## config.mk

```make
export PLATFORM = ihp-sg13g2
export DESIGN_NAME = bus_grant_arbiter
export DESIGN_NICKNAME = d
export VERILOG_FILES = /design/src/rtl/bus_grant_arbiter_pkg.sv /design/src/rtl/bus_grant_arbiter_pick.sv /design/src/rtl/bus_grant_arbiter.sv
export SDC_FILE = /design/constraint.sdc
export NUM_CORES = 1
export LEC_CHECK = 0
export BUFFER_PORTS_ARGS = -buffer_cell sg13g2_buf_4
export CAP_MARGIN = 20
export CORE_ASPECT_RATIO = 0.5
export CORE_MARGIN = 20
export CORE_UTILIZATION = 40
export CTS_BUF_LIST = sg13g2_buf_2
export DETAILED_ROUTE_END_ITERATION = 8
export GPL_TIMING_DRIVEN = 0
export HOLD_SLACK_MARGIN = 0.12
export PLACE_DENSITY_LB_ADDON = 0.2
export SKIP_CTS_REPAIR_TIMING = 1
export SYNTH_ARGS = -nofsm -noshare
export SYNTH_HDL_FRONTEND = slang
export SYNTH_HIERARCHICAL = 1
export SYNTH_SLANG_ARGS = --single-unit
```

## constraint.sdc

```tcl
create_clock -name clk -period 9.7 [get_ports clk]
set_clock_uncertainty 0.15 [all_clocks]
set_input_delay 0.485 -clock clk [delete_from_list [all_inputs] [get_ports clk]]
set_output_delay 0.485 -clock clk [all_outputs]
set_load 0.02 [all_outputs]
```

## src/rtl/bus_grant_arbiter_pkg.sv

```systemverilog
// Shared types and constants for the CPU bus grant arbiter.
// The bus select is 5 bits wide, so the requester count is tied to 32.
package bus_grant_arbiter_pkg;

    localparam int BUS_SRC_N    = 32;
    localparam int BUS_SEL_W    = 5;
    localparam int HOLD_MAX_DEF = 16;

    typedef enum logic [1:0] {
        IDLE = 2'd0,
        OWN  = 2'd1,
        GAP  = 2'd2
    } arb_state_e;

    function automatic logic [BUS_SRC_N-1:0] sel_onehot(input logic [BUS_SEL_W-1:0] idx);
        return {{(BUS_SRC_N-1){1'b0}}, 1'b1} << idx;
    endfunction

endpackage

```

## src/rtl/bus_grant_arbiter_pick.sv

```systemverilog
// Combinational rotating-priority finder: first set request at or after start_i,
// wrapping modulo 32.
module rr_pick_32
    import bus_grant_arbiter_pkg::*;
(
    input  logic [BUS_SRC_N-1:0] req_i,
    input  logic [BUS_SEL_W-1:0] start_i,
    output logic [BUS_SEL_W-1:0] pick_o,
    output logic                 any_o
);

    logic [BUS_SRC_N-1:0] rot;
    logic [BUS_SEL_W-1:0] enc;

    always_comb begin
        // A shift by 32 when start_i is 0 yields zero, so the OR stays correct.
        rot = (req_i >> start_i) | (req_i << (6'd32 - {1'b0, start_i}));
        enc = '0;
        for (int i = BUS_SRC_N - 1; i >= 0; i--) begin
            if (rot[i]) enc = BUS_SEL_W'(i);
        end
        pick_o = enc + start_i;
        any_o  = |req_i;
    end

endmodule

```

## src/rtl/bus_grant_arbiter.sv

```systemverilog
// Round-robin bus grant arbiter with bounded tenure and a one-cycle turnaround gap.
//   state | meaning
//   IDLE  | bus undriven, arbitrating every cycle
//   OWN   | one source holds the bus; tenure counted in hold_cnt_q
//   GAP   | single turnaround cycle after a release or preemption, arbitrating
module bus_grant_arbiter
    import bus_grant_arbiter_pkg::*;
#(
    parameter int N        = BUS_SRC_N,
    parameter int HOLD_MAX = HOLD_MAX_DEF
) (
    input  logic                 clk,
    input  logic                 clr_n,
    input  logic [N-1:0]         req,
    input  logic                 done,
    output logic [N-1:0]         grant,
    output logic [BUS_SEL_W-1:0] grant_idx,
    output logic                 busy,
    output logic                 preempt
);

    localparam logic [7:0] HOLD_MAX_C = 8'(HOLD_MAX);

    arb_state_e           state_q;
    logic [N-1:0]         grant_q;
    logic [BUS_SEL_W-1:0] grant_idx_q;
    logic [BUS_SEL_W-1:0] last_idx_q;
    logic [7:0]           hold_cnt_q;
    logic [7:0]           hold_cnt_d;
    logic                 busy_q;
    logic                 preempt_q;

    logic [BUS_SEL_W-1:0] start;
    logic [BUS_SEL_W-1:0] pick;
    logic                 any_req;
    logic                 owner_rel;
    logic                 others_wait;
    logic                 at_max;

    rr_pick_32 u_pick (
        .req_i   (req),
        .start_i (start),
        .pick_o  (pick),
        .any_o   (any_req)
    );

    always_comb begin
        start       = last_idx_q + BUS_SEL_W'(1);
        owner_rel   = done | ~req[grant_idx_q];
        others_wait = |(req & ~grant_q);
        at_max      = (hold_cnt_q == HOLD_MAX_C);
        hold_cnt_d  = at_max ? hold_cnt_q : hold_cnt_q + 8'd1;
    end

    always_ff @(posedge clk or negedge clr_n) begin
        if (!clr_n) begin
            state_q     <= IDLE;
            grant_q     <= '0;
            grant_idx_q <= '0;
            last_idx_q  <= BUS_SEL_W'(BUS_SRC_N - 1);
            hold_cnt_q  <= '0;
            busy_q      <= 1'b0;
            preempt_q   <= 1'b0;
        end else begin
            preempt_q <= 1'b0;
            case (state_q)
                IDLE, GAP: begin
                    if (any_req) begin
                        state_q     <= OWN;
                        grant_q     <= sel_onehot(pick);
                        grant_idx_q <= pick;
                        last_idx_q  <= pick;
                        hold_cnt_q  <= 8'd1;
                        busy_q      <= 1'b1;
                    end else begin
                        state_q <= IDLE;
                    end
                end
                OWN: begin
                    // A voluntary release always wins over a coincident timeout.
                    if (owner_rel || (at_max && others_wait)) begin
                        state_q     <= GAP;
                        grant_q     <= '0;
                        grant_idx_q <= '0;
                        hold_cnt_q  <= '0;
                        busy_q      <= 1'b0;
                        preempt_q   <= ~owner_rel;
                    end else begin
                        hold_cnt_q <= hold_cnt_d;
                    end
                end
                default: state_q <= IDLE;
            endcase
        end
    end

    assign grant     = grant_q;
    assign grant_idx = grant_idx_q;
    assign busy      = busy_q;
    assign preempt   = preempt_q;

endmodule

```

==> metrics.csv, run 1 <==
stage,metric,value,unit
timing,hold_violations,0,
place,place_area,16300,sq um
worst_setup_path,rrSetupSlack,4.40,ns
final_layout,syn_to_final_growth,13.1,%
timing,maxSlewViolCount,0,
final_layout,antennaDiodeCount,0,
logic_synthesis,ys_ff_latch,54,
cts,cts.clk_slew.worst_paths,0.08,ns
detailed_routing,drt_iter0_markers,921,
cts,numCtsBuffers,9,
final_layout,layout-drive-gt1-share,11.1,%
global_routing,grt_start_max_net_pins,9,
detailed_routing,final_antenna_net_count,0,
min_path,whs_endpoint,hold_cnt_q[4],
final_layout,fin_area,16400,sq um
floorplanning,die_h,175,microns
global_routing,overflow,0,
final_layout,nets,1240,
logic_synthesis,synth_fp_nets,1053,
detailed_routing,wirelength,49.2,mm
detailed_routing,routed_via_density,7.91,
place,place.gp.congestion,0.659,
floorplanning,nWellTaps,0,
floorplanning,ios,74,
logic_synthesis,seq_area_frac_synth,18.2,%
detailed_routing,drc_errors,0,
timing,fin_crit_sh,54.6,%
place,hpwl,41.3,mm
logic_synthesis,synth_area,14500,sq um
timing,relSlewSlack,74.4,%
timing,setup_viol,0,
min_path,hold_depth,2,
timing,setup_tns,0,ns
detailed_routing,drt_pass1_iterations,5,
cts,clock_sink_count,54,
floorplanning,die_area,54100,sq um
worst_setup_path,critical_path_required,9.70,ns
logic_synthesis,synthFlopType,dfrbpq_1,
detailed_routing,via_count,9533,
min_path,min_from,hold_cnt_q[4],
logic_synthesis,yosys.cell_types.count,36,
min_path,worstHoldPathType,register to register,
worst_setup_path,path_max_fanout,8,
cts,cts-htree-levels,3,
global_routing,grt.total_usage,11.7,%
place,numPortBuffers,73,
worst_setup_path,critical_path_class,register to register,
timing,tightest_slew,0.641,ns
timing,fmax,189,MHz
timing,drv_fanout,0,
cts,cts_tree,done,
logic_synthesis,yosys_warnings,4,
floorplanning,initial_core_util,42.0,%
timing,rsz0062_at_grt,false,
global_routing,grt_pass1_wl,71.8,mm
logic_synthesis,syn_inst,1018,
timing,finalCriticalPeriod,5.30,ns
worst_setup_path,crit_arrival,5.30,ns
worst_setup_path,r2r-end,grant[12],
logic_synthesis,avgSynthCellArea,14.3,sq um
worst_setup_path,reg2reg_depth,24,
cts,insertion_delay,0.29,ns
detailed_routing,wl_per_cell,40.8,microns
floorplanning,rows,34,
worst_setup_path,endpoint_kind,register,
floorplanning,die_w,310,microns
flow_run,drv_cap,0,
cts,root_buffer,buf_2,
worst_setup_path,r2r_start,last_idx_q[0],
cts,clock_path_buffers,2,
outcome,status,completed,
global_routing,grt_antenna_before_repair,0,
global_routing,grt_pass1_vias,9312,
floorplanning,core_area,34600,sq um
worst_setup_path,setup.worst_path.start_class,register,
-- placed cells by master, fill, tap and decap left out, types with 34 or more instances in the layout --
master and instances:
a21oi_1 35, a22oi_1 76, buf_1 166, buf_4 88
dfrbpq_1 54, inv_1 76, mux2_1 94, mux4_1 68
nand2_1 60, nand2b_1 54, nand3_1 34, nand4_1 35
nor2_1 53, o21ai_1 78
-- worst max-delay path, cell delays in order (launching register included) --
cell and delay (ns):
dfrbpq_1 0.29, buf_16 0.12, buf_1 0.23, buf_4 0.20, buf_1 0.29, buf_2 0.19, buf_1 0.27, buf_2 0.19
buf_1 0.25, mux2_1 0.22, a22oi_1 0.08, nand3_1 0.15, nand3_1 0.13, nor2_1 0.07, nor4_1 0.19, nand3_1 0.14
a221oi_1 0.17, a221oi_1 0.18, a21o_2 0.20, and2_1 0.12, xnor2_1 0.45, inv_1 0.23, nor4_1 0.43, a22oi_1 0.16
o21ai_1 0.07
-- routing by layer --
| metal | GRT usage [%] | share of wire (%) | routed length [microns] | up-vias |
|---|---|---|---|---|
| Metal2 | 27.7 | 44 | 21900 | 4545 |
| Metal1 | - | - | - | 4255 |
| Metal5 | 0.198 | 1.0 | 492 | - |
| Metal3 | 17.9 | 42 | 20700 | 690 |
| Metal4 | 2.13 | 12 | 6080 | 43 |
-- kinds of logic (layout without fill, tap and decap cells) --
| family | after synthesis | count (layout) | synth area share [%] |
|---|---|---|---|
| DFF | 54 | 54 | 18.2 |
| AOI/OAI and AO/OA | 229 | 229 | 16.6 |
| and+or+nand+nor | 374 | 374 | 23.5 |
| muxes | 162 | 162 | 29.6 |
| buffers and inverters | 183 | 370 | 10.5 |
| xor gates and xnor gates | 16 | 16 | 1.60 |
-- worst max-delay path by stage --
stage | end | startpoint | cells past startpoint
final | grant[12] | last_idx_q[0] | 24
after detailed placement | grant[12] | last_idx_q[0] | 24
after floorplan | grant[24] | last_idx_q[0] | 22
after global routing | grant[12] | last_idx_q[0] | 24
after CTS | grant[12] | last_idx_q[0] | 24
after global placement | grant[12] | last_idx_q[0] | 20
-- through the flow --
step	cells	utilization [%]	setup slack [ns]	hold WS (ns)
after global placement	1091	45.0	5.21	0.152
after floorplan	1018	-	6.31	0.129
after detailed placement	1194	47.2	4.58	0.160
after global routing	1205	47.5	4.06	0.144
after CTS	1205	47.5	4.53	0.182
final	1205	47.5	4.40	0.179
-- synth_stat cells, types with 5 or more instances --
library cell | instances | area, sq um
o21ai_1 | 78 | 708
buf_8 | 7 | 165
and2_1 | 25 | 227
a22oi_1 | 76 | 824
mux4_1 | 68 | 2590
xnor2_1 | 15 | 218
buf_2 | 20 | 181
a21oi_1 | 35 | 318
buf_4 | 15 | 218
buf_1 | 63 | 457
nand3_1 | 34 | 308
a21o_1 | 12 | 152
nor2_1 | 53 | 385
inv_1 | 74 | 403
nand2b_1 | 54 | 490
nor2b_1 | 28 | 254
or2_1 | 13 | 118
nor4_1 | 27 | 294
mux2_1 | 94 | 1710
nand3b_1 | 5 | 63.5
nor3_1 | 20 | 181
dfrbpq_1 | 54 | 2650
a221oi_1 | 25 | 363
and3_1 | 7 | 88.9
nand2_1 | 60 | 435
nand4_1 | 35 | 381
-- area by class of cell --
type,instances,area [sq um]
fillers,2103,18200
multi-input cells,781,10400
flip-flops and latches,54,2650
repair buffers,176,1810
plain buffers,107,1110
inverters,76,417
clock buffers,9,81.6
clock inverters,2,10.9
-- state kept, by name (all words and copies together) (netlist names) --
name and cells:
grant 32, hold_cnt_q 8, grant_idx 5, last_idx_q 5
state_q 2, busy 1, preempt 1
Power of run 1 is not shown: default switching activity piles up to over one toggle a cycle in this logic, so the estimate is an artifact.
==> run 2, diff against run 1 <==
- clock period: 9.7 -> 5.5 ns (I/O delays scaled with it)
==> run 2 against run 1 <==
Compared with the run above:
- core utilization grew 0.14 points
- non-clock buffer count rose by 3
- via count is 0.14% lower
- cell count up 0.25%
- routed wire length increased by 0.18%
- critical path depth down 1
- die area did not move
- fmax up 3.3%
- sequential share of layout area barely moved
==> metrics.csv, run 2 (synthesis gave the netlist of run 1 again) <==
stage,metric,value,unit,change
cts,cts.clk_slew.worst_paths,0.08,ns,about the same
place,numPortBuffers,73,,unchanged
floorplanning,rows,34,,unchanged
timing,fin_crit_sh,93.2,%,+39 points
final_layout,fill_cells,2098,,-0.24%
worst_setup_path,r2r_start,last_idx_q[0],,
worst_setup_path,cp_common_cell,buf_1,,
detailed_routing,final_antenna_net_count,0,,unchanged
final_layout,final_cell_mix,"167 x buf_1, 94 x mux2_1, 88 x buf_4",,
worst_setup_path,path_max_fanout,8,,unchanged
global_routing,grt_pass1_vias,9312,,unchanged
worst_setup_path,endpoint_kind,register,,
worst_setup_path,reg2reg_depth,23,,-4.2%
detailed_routing,drc_errors,0,,unchanged
floorplanning,initial_core_util,42.0,%,unchanged
cts,numCtsBuffers,9,,unchanged
floorplanning,ios,74,,unchanged
timing,finalCriticalPeriod,5.13,ns,-0.172 ns
floorplanning,core_area,34600,sq um,unchanged
worst_setup_path,critical_path_class,register to register,,
global_routing,grt_pass1_wl,71.8,mm,unchanged
worst_setup_path,rrSetupSlack,0.37,ns,-4.03 ns
global_routing,grt_start_max_net_pins,9,,unchanged
final_layout,layout-drive-gt1-share,11.2,%,+0.055 points
cts,clock_path_buffers,2,,unchanged
worst_setup_path,cp_top_family,buffers and inverters,,
detailed_routing,drt_pass1_iterations,5,,unchanged
detailed_routing,drt_iter0_markers,826,,-10%
worst_setup_path,crit_buf_inv,9,,unchanged
timing,drv_fanout,0,,unchanged
min_path,worstHoldPathType,input pin to async pin,,
final_layout,antennaDiodeCount,0,,unchanged
timing,holdWs,0.181,ns,+0.00244 ns
worst_setup_path,critical_path_required,5.51,ns,-4.19 ns
final_layout,nets,1243,,+0.24%
cts,clock_sink_count,54,,unchanged
floorplanning,die_w,310,microns,unchanged
timing,maxSlewViolCount,0,,unchanged
global_routing,grt.total_usage,11.7,%,unchanged
detailed_routing,wirelength,49.2,mm,+0.18%
cts,cts_tree,done,,
worst_setup_path,setup.worst_path.start_class,register,,
timing,setup_viol,0,,unchanged
detailed_routing,via_count,9520,,-0.14%
final_layout,syn_to_final_growth,13.4,%,
floorplanning,die_h,175,microns,unchanged
place,place.gp.congestion,0.659,,unchanged
outcome,status,completed,,
detailed_routing,routed_via_density,7.88,,-0.38%
final_layout,largest_register_ff_count,32,,unchanged
place,hpwl,41.3,mm,unchanged
global_routing,grt_antenna_before_repair,0,,unchanged
worst_setup_path,path_cells,buf_16 -> buf_1 -> buf_4 -> buf_1 -> buf_2 -> buf_1 -> buf_2 -> buf_1 -> mux2_1 -> a22oi_1 -> nand3_1 -> o21ai_1 -> o21ai_1 -> or2_1 -> nor3_1 -> nand4_1 -> and3_1 -> xnor2_1 -> xnor2_1 -> inv_1 -> nor4_1 -> a22oi_1 -> o21ai_1,,
timing,setup_tns,0,ns,unchanged
cts,cts-htree-levels,3,,unchanged
worst_setup_path,slowest_delay,0.52,ns,+0.07 ns
timing,hold_violations,0,,unchanged
cts,root_buffer,buf_2,,
worst_setup_path,r2r-end,grant[10],,
final_layout,layout_commonest_cell,buf_1,,
timing,tightest_slew,0.672,ns,+0.0305 ns
worst_setup_path,cp_slowest_cell,xnor2_1,,
timing,rsz0062_at_grt,false,,
flow_run,drv_cap,0,,unchanged
floorplanning,die_area,54100,sq um,unchanged
worst_setup_path,crit_arrival,5.13,ns,-0.17 ns
global_routing,overflow,0,,unchanged
timing,fmax,195,MHz,+3.3%
floorplanning,nWellTaps,0,,unchanged
cts,insertion_delay,0.29,ns,about the same
detailed_routing,wl_per_cell,40.8,microns,about the same
timing,relSlewSlack,73.2,%,-1.2 points
[run 2: area by class of cell]
cell class	instances	area [sq um]	share of cell area, %
multi-input cells	781	10400	62.8
flip-flops and latches	54	2650	16.1
repair buffers	179	1850	11.3
plain buffers	107	1110	6.75
inverters	76	417	2.53
clock buffers	9	81.6	0.496
clock inverters	2	10.9	0.0661
[run 2: worst max path at each step]
| stage | end | slack, ns | cells after the start | from |
|---|---|---|---|---|
| finish | grant[10] | 0.37 | 23 | last_idx_q[0] |
| global placement | grant[12] | 1.01 | 20 | last_idx_q[0] |
| detailed placement | grant[12] | 0.38 | 24 | last_idx_q[0] |
| global route | grant[24] | 0.13 | 25 | last_idx_q[0] |
| CTS | grant[12] | 0.33 | 24 | last_idx_q[0] |
| floorplan | grant[24] | 2.11 | 22 | last_idx_q[0] |
[run 2: worst register-to-register path: stages (launching register included)]
cell and delay, ns:
dfrbpq_1 0.30, buf_16 0.12, buf_1 0.23, buf_4 0.20, buf_1 0.29, buf_2 0.19, buf_1 0.27, buf_2 0.19
buf_1 0.25, mux2_1 0.23, a22oi_1 0.10, nand3_1 0.15, o21ai_1 0.10, o21ai_1 0.11, or2_1 0.15, nor3_1 0.12
nand4_1 0.17, and3_1 0.15, xnor2_1 0.11, xnor2_1 0.52, inv_1 0.27, nor4_1 0.44, a22oi_1 0.14, o21ai_1 0.07
[run 2: metrics by stage]
step           cell area, sq um  util (%)  std cells  setup WS, ns
6_report                  16500      47.6       1208         0.374
5_1_grt                   16500      47.6       1208         0.130
4_1_cts                   16400      47.5       1205         0.329
3_5_place_dp              16300      47.2       1194         0.385
3_3_place_gp              15600      45.0       1091          1.01
2_1_floorplan             14500         -       1018          2.11
[run 2: layer usage]
layer,global-route usage [%],vias to the layer above,routed length [microns]
Metal5,0.198,-,610
Metal2,27.7,4513,22100
Metal4,2.13,51,6040
Metal3,17.9,696,20500
Metal1,-,4260,-
Power of run 2 is left out for the same reason.
==> run 3, diff against run 2 <==
- CORE_UTILIZATION: 40 -> 62
==> run 3 against run 2 <==
Compared with the run above:
- final area shrank 0.19%
- die area is 30% lower
- sequential cell count is the same
- setup slack worse by 0.062 ns
- critical endpoint is now grant[21]
- non-clock buffer count fell by 2
- first-iteration DRC count up 65%
- via count increased by 4.3%
- count of clock-buffer cells in the layout is the same
==> metrics.csv, run 3 (synthesis gave the netlist of run 1 again) <==
stage,metric,value,unit,change
detailed_routing,via_count,9927,,+4.3%
worst_setup_path,rrSetupSlack,0.31,ns,-0.06 ns
worst_setup_path,r2r_start,last_idx_q[0],,
floorplanning,die_area,38000,sq um,-30%
min_path,hold_depth,2,,
floorplanning,ios,74,,unchanged
global_routing,overflow,0,,unchanged
cts,clock_path_buffers,2,,unchanged
cts,cts.clk_slew.worst_paths,0.08,ns,about the same
min_path,min_from,busy,,
cts,cts-htree-levels,3,,unchanged
detailed_routing,drt_pass1_iterations,5,,unchanged
final_layout,regArea,2650,sq um,unchanged
timing,hold_violations,0,,unchanged
global_routing,grt_antenna_before_repair,0,,unchanged
outcome,status,completed,,
timing,maxSlewViolCount,0,,unchanged
floorplanning,nWellTaps,0,,unchanged
worst_setup_path,r2r-end,grant[21],,
worst_setup_path,setup.worst_path.start_class,register,,
floorplanning,initial_core_util,65.9,%,+24 points
global_routing,grt_pass1_vias,9487,,+1.9%
timing,drv_fanout,0,,unchanged
place,numPortBuffers,73,,unchanged
final_layout,fill_cells,985,,-53%
final_layout,nets,1241,,-0.16%
final_layout,multiInputGateArea,10400,sq um,unchanged
floorplanning,rows,27,,-21%
cts,cts_tree,done,,
global_routing,grt_start_max_net_pins,9,,unchanged
detailed_routing,final_antenna_net_count,0,,unchanged
worst_setup_path,critical_path_class,register to register,,
floorplanning,die_h,148,microns,-15%
final_layout,final_cell_mix,"166 x buf_1, 94 x mux2_1, 88 x buf_4",,
timing,relSlewSlack,78.8,%,+5.6 points
final_layout,largest_register_ff_count,32,,unchanged
final_layout,layout-drive-gt1-share,11.1,%,-0.064 points
cts,numCtsBuffers,9,,unchanged
final_layout,syn_to_final_growth,13.2,%,
worst_setup_path,crit_arrival,5.18,ns,+0.05 ns
flow_run,drv_cap,0,,unchanged
timing,rsz0062_at_grt,false,,
worst_setup_path,path_max_fanout,8,,unchanged
detailed_routing,drc_errors,0,,unchanged
global_routing,grt.total_usage,15.7,%,+4.0 points
detailed_routing,wirelength,46.2,mm,-6.2%
min_path,worstHoldPathType,register to register,,
timing,fmax,193,MHz,-1.2%
timing,setup_tns,0,ns,unchanged
min_path,whs_endpoint,busy,,
place,place.gp.congestion,0.702,,+6.5%
floorplanning,core_area,22000,sq um,-36%
cts,clock_sink_count,54,,unchanged
detailed_routing,routed_via_density,8.23,,+4.4%
timing,finalCriticalPeriod,5.19,ns,+0.0624 ns
worst_setup_path,critical_path_required,5.49,ns,-0.02 ns
cts,insertion_delay,0.27,ns,-0.02 ns
worst_setup_path,endpoint_kind,register,,
cts,root_buffer,buf_2,,
floorplanning,die_w,256,microns,-17%
final_layout,antennaDiodeCount,0,,unchanged
global_routing,grt_pass1_wl,68.5,mm,-4.6%
timing,tightest_slew,0.531,ns,-0.141 ns
timing,setup_viol,0,,unchanged
worst_setup_path,reg2reg_depth,25,,+8.7%
detailed_routing,wl_per_cell,38.3,microns,-6.1%
place,hpwl,38.7,mm,-6.4%
final_layout,layout_commonest_cell,buf_1,,
timing,fin_crit_sh,94.3,%,+1.1 points
detailed_routing,drt_iter0_markers,1364,,+65%
[run 3: changes by cell type in the layout (fill, tap and decap cells not counted), sizes merged]
cell and change:
buf -2
[run 3: how the worst max path moves through the flow]
stage	to	slack (ns)	cells after the start	from
3_3_place_gp	grant[23]	1.21	21	last_idx_q[0]
4_1_cts	grant[21]	0.53	25	last_idx_q[0]
3_5_place_dp	grant[21]	0.55	25	last_idx_q[0]
6_report	grant[21]	0.31	25	last_idx_q[0]
2_1_floorplan	grant[24]	2.11	22	last_idx_q[0]
5_1_grt	grant[21]	0.15	25	last_idx_q[0]
[run 3: metrics by stage]
stage,setup slack [ns],instance area (sq um),hold WS [ns],util [%],cells
floorplan,2.11,14500,0.129,-,1018
global placement,1.21,15600,0.151,70.7,1091
detailed placement,0.554,16300,0.148,74.1,1194
CTS,0.526,16400,-0.00363,74.5,1205
global route,0.150,16400,0.196,74.6,1206
finish,0.312,16400,0.169,74.6,1206
[run 3: layout make-up]
class	instances	area share, %
Timing Repair Buffer	177	11.1
Inverter	76	2.54
Multi-Input combinational cell	781	63.0
Clock inverter	2	0.0662
Sequential cell	54	16.1
Buffer	107	6.76
Clock buffer	9	0.497
[run 3: critical path, stage by stage, from the launching register on]
cell and delay (ns):
dfrbpq_1 0.29, buf_16 0.11, buf_1 0.24, buf_4 0.20, buf_1 0.28, buf_2 0.20, buf_1 0.27, buf_2 0.18
buf_1 0.27, mux2_1 0.24, a22oi_1 0.09, nand3_1 0.14, nand3_1 0.12, nor2_1 0.06, nor4_1 0.15, nand3_1 0.14
a221oi_1 0.17, a221oi_1 0.18, a21o_2 0.20, a22oi_1 0.10, or4_1 0.13, xnor2_1 0.41, nand2_1 0.28, nor2b_1 0.29
a22oi_1 0.14, o21ai_1 0.06
[run 3: routing by layer]
metal | global-route usage (%) | share of wire, % | wire, microns
Metal3 | 23.2 | 40 | 18500
Metal5 | 0.646 | 2.8 | 1310
Metal2 | 36.7 | 41 | 18900
Metal4 | 4.17 | 16 | 7480
Power of run 3 is left out for the same reason.
